[config.mk]
export PLATFORM = ihp-sg13g2
export DESIGN_NAME = piso_tx
export DESIGN_NICKNAME = d
export VERILOG_FILES = /design/src/rtl/piso_tx.sv
export SDC_FILE = /design/constraint.sdc
export NUM_CORES = 1
export LEC_CHECK = 0
export ABC_AREA = 1
export BUFFER_PORTS_ARGS = -buffer_cell sg13g2_buf_2
export CAP_MARGIN = 20
export CORE_AREA = 25 25 88 91
export DETAILED_ROUTE_END_ITERATION = 8
export DIE_AREA = 0 0 113 116
export PLACE_DENSITY = 0.76
export SETUP_SLACK_MARGIN = 0.05
export SYNTH_ARGS = -nofsm -noshare
export SYNTH_HDL_FRONTEND = slang
export SYNTH_SLANG_ARGS = --single-unit
export TNS_END_PERCENT = 100
[constraint.sdc]
create_clock -name clk -period 1.7 [get_ports clk]
set_input_delay 0.17 -clock clk [delete_from_list [all_inputs] [get_ports clk]]
set_output_delay 0.17 -clock clk [all_outputs]
set_load 0.02 [all_outputs]
[src/rtl/piso_tx.sv]
// Parallel-in serial-out transmitter with valid/ready load and a wrapping frame counter.
// Optional even-parity trailer bit when PISO_TX_PARITY_EN is defined.
module piso_tx #(
  parameter int WIDTH     = 8,
  parameter bit MSB_FIRST = 1'b1,
  parameter int CNT_W     = 8
) (
  input  logic             clk,
  input  logic             reset,
  input  logic [WIDTH-1:0] data_in,
  input  logic             load_valid,
  output logic             load_ready,
  output logic             sout,
  output logic             sout_valid,
  output logic             busy,
  output logic             done,
  output logic [CNT_W-1:0] tx_count
);

  localparam int BCW = $clog2(WIDTH + 1);

  typedef enum logic [1:0] {
    IDLE   = 2'd0,
    SHIFT  = 2'd1,
    PARITY = 2'd2
  } state_t;

  state_t           state_q, state_d;
  logic [WIDTH-1:0] shreg_q, shreg_d;
  logic [BCW-1:0]   bitcnt_q, bitcnt_d;
  logic             sout_q, sout_d;
  logic             sout_valid_q, sout_valid_d;
  logic             done_q, done_d;
  logic [CNT_W-1:0] tx_count_q, tx_count_d;
`ifdef PISO_TX_PARITY_EN
  logic             par_q, par_d;
`endif

  function automatic logic head_bit(input logic [WIDTH-1:0] w);
    return MSB_FIRST ? w[WIDTH-1] : w[0];
  endfunction

  function automatic logic [WIDTH-1:0] advance(input logic [WIDTH-1:0] w);
    return MSB_FIRST ? {w[WIDTH-2:0], 1'b0} : {1'b0, w[WIDTH-1:1]};
  endfunction

  assign load_ready = (state_q == IDLE) && reset;

  always_comb begin
    state_d      = state_q;
    shreg_d      = shreg_q;
    bitcnt_d     = bitcnt_q;
    tx_count_d   = tx_count_q;
    sout_d       = 1'b0;
    sout_valid_d = 1'b0;
    done_d       = 1'b0;
`ifdef PISO_TX_PARITY_EN
    par_d        = par_q;
`endif
    case (state_q)
      IDLE: begin
        if (load_valid && load_ready) begin
          state_d      = SHIFT;
          sout_d       = head_bit(data_in);
          sout_valid_d = 1'b1;
          shreg_d      = advance(data_in);
          bitcnt_d     = BCW'(1);
`ifdef PISO_TX_PARITY_EN
          par_d        = ^data_in;
`endif
        end else begin
          state_d = IDLE;
        end
      end
      SHIFT: begin
        if (bitcnt_q == BCW'(WIDTH)) begin
`ifdef PISO_TX_PARITY_EN
          state_d      = PARITY;
          sout_d       = par_q;
          sout_valid_d = 1'b1;
`else
          state_d    = IDLE;
          done_d     = 1'b1;
          bitcnt_d   = '0;
          tx_count_d = tx_count_q + CNT_W'(1);
`endif
        end else begin
          sout_d       = head_bit(shreg_q);
          sout_valid_d = 1'b1;
          shreg_d      = advance(shreg_q);
          bitcnt_d     = bitcnt_q + BCW'(1);
        end
      end
`ifdef PISO_TX_PARITY_EN
      PARITY: begin
        state_d    = IDLE;
        done_d     = 1'b1;
        bitcnt_d   = '0;
        tx_count_d = tx_count_q + CNT_W'(1);
      end
`endif
      default: begin
        state_d = IDLE;
      end
    endcase
  end

  // Reset aborts any frame in flight without a done pulse or count update.
  always_ff @(posedge clk) begin
    if (!reset) begin
      state_q      <= IDLE;
      shreg_q      <= '0;
      bitcnt_q     <= '0;
      sout_q       <= 1'b0;
      sout_valid_q <= 1'b0;
      done_q       <= 1'b0;
      tx_count_q   <= '0;
`ifdef PISO_TX_PARITY_EN
      par_q        <= 1'b0;
`endif
    end else begin
      state_q      <= state_d;
      shreg_q      <= shreg_d;
      bitcnt_q     <= bitcnt_d;
      sout_q       <= sout_d;
      sout_valid_q <= sout_valid_d;
      done_q       <= done_d;
      tx_count_q   <= tx_count_d;
`ifdef PISO_TX_PARITY_EN
      par_q        <= par_d;
`endif
    end
  end

  assign sout       = sout_q;
  assign sout_valid = sout_valid_q;
  assign done       = done_q;
  assign busy       = (state_q != IDLE);
  assign tx_count   = tx_count_q;

endmodule
==> results of run 1 <==
-- where the power goes --
part | switching (mW) | internal [mW] | total (mW)
registers | 0.0109 | 0.754 | 0.765
logic | 0.0493 | 0.0336 | 0.0828
clock network | 0.110 | 0.0607 | 0.171
total | 0.170 | 0.849 | 1.02
-- cells in the mapped netlist --
library cell and n:
a21oi_1 15, a221oi_1 1, buf_1 1, buf_2 1, buf_4 1, buf_8 1, dfrbpq_1 23, inv_1 9
inv_2 3, nand2_1 23, nand2_2 2, nand2b_2 1, nand3_1 5, nand3b_1 1, nor2_1 16, nor2_2 4
nor2b_1 15, nor2b_2 1, nor3_1 9, o21ai_1 1, tiehi 1, xnor2_1 1
-- per-layer routing --
layer / global-route usage, % / vias to the layer above / part of all wire (%)
Metal1: - / 525 / -
Metal2: 10.7 / 391 / 59
Metal3: 6.22 / 14 / 40
Metal4: 0 / 0 / 1.2
Metal5: 0 / - / 0
-- final timing paths --
check | endpoint | depth (start not counted)
worst min-delay path | shreg_q[1] | 3
worst min register to register | tx_count[6] | 2
worst max register to register | shreg_q[3] | 7
worst max-delay path | shreg_q[3] | 7
-- logic make-up after synthesis --
| logic type | share of synthesized area (%) |
|---|---|
| and+or+nand+nor | 31.2 |
| DFF | 54.0 |
| AOI/OAI and AO/OA | 7.66 |
| buffers and inverters | 6.01 |
| xor gates and xnor gates | 0.696 |
| other | 0.348 |
-- layout by cell type, fill, tap and decap left out, types with 2 or more instances in the layout --
cell type / instances
buf_1: 4
nand3_1: 5
dfrbpq_1: 23
nor2_2: 4
nand2_2: 2
inv_2: 3
nor2b_1: 15
nor3_1: 9
nor2_1: 16
nand2_1: 23
a21oi_1: 15
tiehi: 23
buf_2: 28
inv_1: 10
-- layout make-up --
cell class	instances	area, um^2	area share (%)
Sequential cell	23	1130	45.5
Multi-Input combinational cell	95	826	33.3
Timing Repair Buffer	27	238	9.59
Tie cell	23	167	6.73
Inverter	12	70.8	2.86
Clock buffer	5	45.4	1.83
Clock inverter	1	5.44	0.220
-- flip-flops by register name (all words and copies together) (netlist names) --
name,flops
bitcnt_q,4
state_q,1
shreg_q,7
sout_valid,1
done,1
sout,1
tx_count,8
-- critical path: cells and delay by family (launching register included) --
kind / cells / cell delay (ns)
simple gates: 5 / 0.43
buf+inv: 2 / 0.33
flops: 1 / 0.28
-- per-stage QoR --
stage,cells,power (mW),setup slack [ns]
final,186,1.02,0.523
after global routing,186,1.06,0.402
after CTS,186,1.02,0.516
after detailed placement,180,0.861,0.534
after global placement,180,0.856,0.598
after floorplan,157,0.837,0.732
==> flow_metrics.tcl, run 1 <==
set metrics [dict create \
    maxCapViolations 0 \
    tap_cells 0 \
    rows 17 \
    nNetsFinal 198 \
    synth_cell_types 22 \
    clk_pin_slew_ns 0.07 \
    max_freq_ghz 0.849 \
    outcome "finished clean" \
    reg2reg_slack_ns 0.52 \
    drc 0 \
    p_per_area_nw_per_um2 411 \
    gp_congestion 0.471 \
    dr.pass1.iters 4 \
    start_util_pct 52.0 \
    min_period_over_period_pct 69.2 \
    syn_avg_cell_area_um2 15.4 \
    finalSetupViolCount 0 \
    setup.worst_path.class "reg2reg" \
    synth_seq_cells 23 \
    grt_pass1_wl_um 5890 \
    drt-metal2-wl_um 2100 \
    cts_tree "built" \
    yosys-top-cells-area "dfrbpq_1, nand2_1, a21oi_1" \
    final_util_pct 61.8 \
    wl_metal3_um 1410 \
    worstHoldStart "data_in[0]" \
    timing.rr.start "state_q[0]" \
    period_minus_slack_ns 1.18 \
    finalSetupTns_ns 0 \
    metal4_length_um 44 \
    clock_sinks 23 \
    fin_skew_ns 0.0108 \
    postCtsHoldBufs 0 \
    design_area_um2 2480 \
    yosysTopAreaCellShare_pct 54.0 \
    seq_area_frac_synth_pct 54.0 \
    slew_violations 0 \
    coreArea_um2 4010 \
    hold_viol_final 0 \
    crit_start "state_q[0]" \
    ctsLongestPathBuffers 2 \
    wl_per_cell_um 19.1 \
    h-tree-depth 2 \
    hold_path_class "in2reg" \
    yosys_warnings 1 \
    slowest_delay_ns 0.28 \
    drive_gt1_share_pct 21.0 \
    first_iter_violations 41 \
    n_antenna_cell 0 \
    vias 930 \
    hold-worst-slack_ns 0.157 \
    worstPathArrival_ns 1.24 \
    end_kind "register" \
    antenna_found_initial 0 \
    viasPerCell 5.00 \
    grt.overflow.total 0 \
    numPortBuffers 23 \
    grt_max_degree 9 \
    ir_worst_vdd_v 0.00571 \
    cts_buffers 5 \
    cts_resized 0 \
    path_max_fanout 8 \
    pin_count 24 \
    syn2layout_area_growth_pct 18.9 \
    start_kind "register" \
    syn-cell-area_um2 2080 \
    relSlewSlack_pct 89.5 \
    crit_required_ns 1.76 \
    synth_cells 135 \
    insertion_delay_ns 0.20 \
    cts_root_buffer "buf_2" \
    rsz0062_at_grt "false" \
    drv_fanout 0 \
    fillers 228 \
    hpwl_um 2890 \
    grtUsageTotal_pct 4.11 \
    place_area_um2 2430 \
    fp.dieW_um 113 \
    fp.dieH_um 116 \
    drtAntennaViolNets 0 \
    grt_pass1_vias 964 \
    netlist.top_cell.by_area "dfrbpq_1" \
    worst_pin_slew_ns 0.263 \
    worst_path_max_delay_cell "dfrbpq_1" \
    cts_setup_buffers 0 \
    crit_chain "buf_1 > nor2_2 > nand2_1 > nand2_2 > inv_2 > nor2b_1 > nor3_1" \
    dieArea_um2 13100 \
    drt-total-wl_um 3560 \
    p_leak_nw 102 \
]
Power figures use the tool's default switching activity.
==> run 2: changes to the inputs <==
CORE_AREA = unset   (was 25 25 88 91)
CORE_MARGIN = 25   (was unset)
CORE_UTILIZATION = 49   (was unset)
DIE_AREA = unset   (was 0 0 113 116)
PLACE_DENSITY = 0.73   (was 0.76)
clock period = 1 ns   (was 1.7 ns; I/O delays follow)
==> run 2 against run 1 <==
Net effect: wire length shrank 0.23%; flip-flop and latch count is the same; power grew 74%; clock skew is essentially flat; sequential share of layout area shrank 2.0 points; final area grew 5.7%; combinational power grew 87%; critical path depth grew 1; critical path type unchanged; largest cell class unchanged; highest routed layer unchanged.
==> flow_metrics.tcl, run 2 (synthesis results as in run 1) <==
set metrics [dict create \
    start_kind "register" \
    drive_gt1_share_pct 25.4 \
    p_per_area_nw_per_um2 678 \
    cts_tree "built" \
    n_antenna_cell 0 \
    viasPerCell 4.85 \
    path_buf_inv 3 \
    drtAntennaViolNets 0 \
    hold_viol_final 0 \
    p_leak_nw 90.3 \
    ctsLongestPathBuffers 2 \
    setup.worst_path.class "reg2reg" \
    insertion_delay_ns 0.20 \
    crit_chain "inv_1 > nor2_2 > nand3_1 > buf_2 > buf_1 > nor2b_1 > nor2_1 > nor3_1" \
    rsz0062_at_grt "true" \
    drv_fanout 0 \
    p_switching_uw 299 \
    grt_max_degree 9 \
    reg2reg_slack_ns 0.10 \
    register_area_um2 1140 \
    grt_pass1_vias 948 \
    drc 0 \
    worst_pin_slew_ns 0.183 \
    cts_root_buffer "buf_2" \
    worst_path_max_delay_cell "dfrbpq_2" \
    fp.dieH_um 115 \
    clk_pin_slew_ns 0.07 \
    cts_buffers 5 \
    timing.rr.start "bitcnt_q[3]" \
    place_inst 185 \
    gp_congestion 0.461 \
    seqPwrFrac_pct 73.3 \
    final_util_pct 67.4 \
    min_period_over_period_pct 89.7 \
    crit_start "bitcnt_q[3]" \
    start_util_pct 53.6 \
    period_minus_slack_ns 0.897 \
    end_kind "register" \
    fillers 203 \
    dieArea_um2 13300 \
    coreArea_um2 3890 \
    grt.overflow.total 0 \
    fp.dieW_um 115 \
    largest_register_ffs 8 \
    slew_violations 0 \
    slowest_delay_ns 0.20 \
    layout_commonest_cell "buf_2" \
    grt_pass1_wl_um 5750 \
    hpwl_um 2850 \
    multiInputGateArea_um2 840 \
    numPortBuffers 23 \
    pre_cts_ws_ns 0.0333 \
    nNetsFinal 211 \
    path_delay_family "simple AND/OR/NAND/NOR gates" \
    worstHoldStart "data_in[0]" \
    h-tree-depth 2 \
    timing.final.ws_setup_ns 0.103 \
    maxCapViolations 0 \
    postCtsHoldBufs 0 \
    grtUsageTotal_pct 3.83 \
    outcome "finished clean" \
    drt-total-wl_um 3550 \
    rows 16 \
    worstPathArrival_ns 0.97 \
    clock_sinks 23 \
    tap_cells 0 \
    path_max_fanout 6 \
    vias 975 \
    ir_worst_vdd_v 0.00567 \
    total_power_mw 1.78 \
    p_clk_share_pct 18.0 \
    final_cell_mix "buf_2, tiehi, nand2_1" \
    finalSetupTns_ns 0 \
    relSlewSlack_pct 92.7 \
    first_iter_violations 46 \
    crit_required_ns 1.07 \
    hold_path_class "in2reg" \
    dr.pass1.iters 4 \
    antenna_found_initial 0 \
    wl_per_cell_um 17.6 \
    fin_skew_ns 0.0110 \
    syn2layout_area_growth_pct 25.7 \
    p_int_mw 1.48 \
    swShare_pct 16.8 \
    max_freq_ghz 1.11 \
    pin_count 24 \
    p_comb_share_pct 8.7 \
    finalSetupViolCount 0 \
    final_cells 201 \
]
==> run 2: cell types whose count changed in the layout (fill, tap and decap cells not counted) <==
cell and change:
nor2b_1 -2, nor2b_2 +2, dfrbpq_1 -7, inv_4 +1, dfrbpq_2 +7, nand2_2 +2, buf_2 +1, buf_1 +14
inv_2 -1, nand2_1 -2
==> run 2: final timing paths <==
path	end	cells past startpoint
max reg2reg	tx_count[1]	8
max	tx_count[1]	8
min reg2reg	sout	2
min	shreg_q[1]	3
==> run 2: cell type report <==
cell class / count / share of cell area, %
inverter: 12 / 2.84
multi-input combinational: 95 / 32.1
clock inverter: 1 / 0.208
clock buffer: 7 / 2.29
timing repair buffer: 40 / 12.7
sequential: 23 / 43.5
tie: 23 / 6.37
==> run 2: stage by stage <==
stage,hold WS (ns),instance area [um^2]
6_report,0.0901,2620
5_1_grt,0.0678,2620
4_1_cts,0.0810,2540
3_5_place_dp,0.295,2470
3_3_place_gp,0.287,2470
2_1_floorplan,0.203,2250
==> run 2: power by group through the flow <==
| stage | sequential (mW) | combinational (mW) | clock (mW) |
|---|---|---|---|
| 5_1_grt | 1.30 | 0.175 | 0.366 |
| 2_1_floorplan | 1.32 | 0.102 | 0 |
| 3_5_place_dp | 1.32 | 0.144 | 0 |
| 6_report | 1.30 | 0.155 | 0.319 |
| 4_1_cts | 1.30 | 0.146 | 0.332 |
| 3_3_place_gp | 1.32 | 0.139 | 0 |
==> run 2: worst register-to-register path, delay by kind of cell (launching register included) <==
kind | cells | stage delay (ns)
buffers and inverters | 3 | 0.23
flip-flops | 1 | 0.20
AND/OR/NAND/NOR | 5 | 0.34
==> run 2: layer usage <==
| metal | track usage, % | wire (um) | up-vias |
|---|---|---|---|
| Metal1 | - | - | 555 |
| Metal2 | 9.84 | 2020 | 410 |
| Metal3 | 5.94 | 1490 | 10 |
| Metal4 | 0 | 44 | 0 |
| Metal5 | 0 | 0 | - |
==> run 2: repair_timing <==
action,in CTS,in global routing
endpoints found under the setup margin,8,10
pin swaps,0,2
setup buffers,0,8
gates resized for setup,4,8
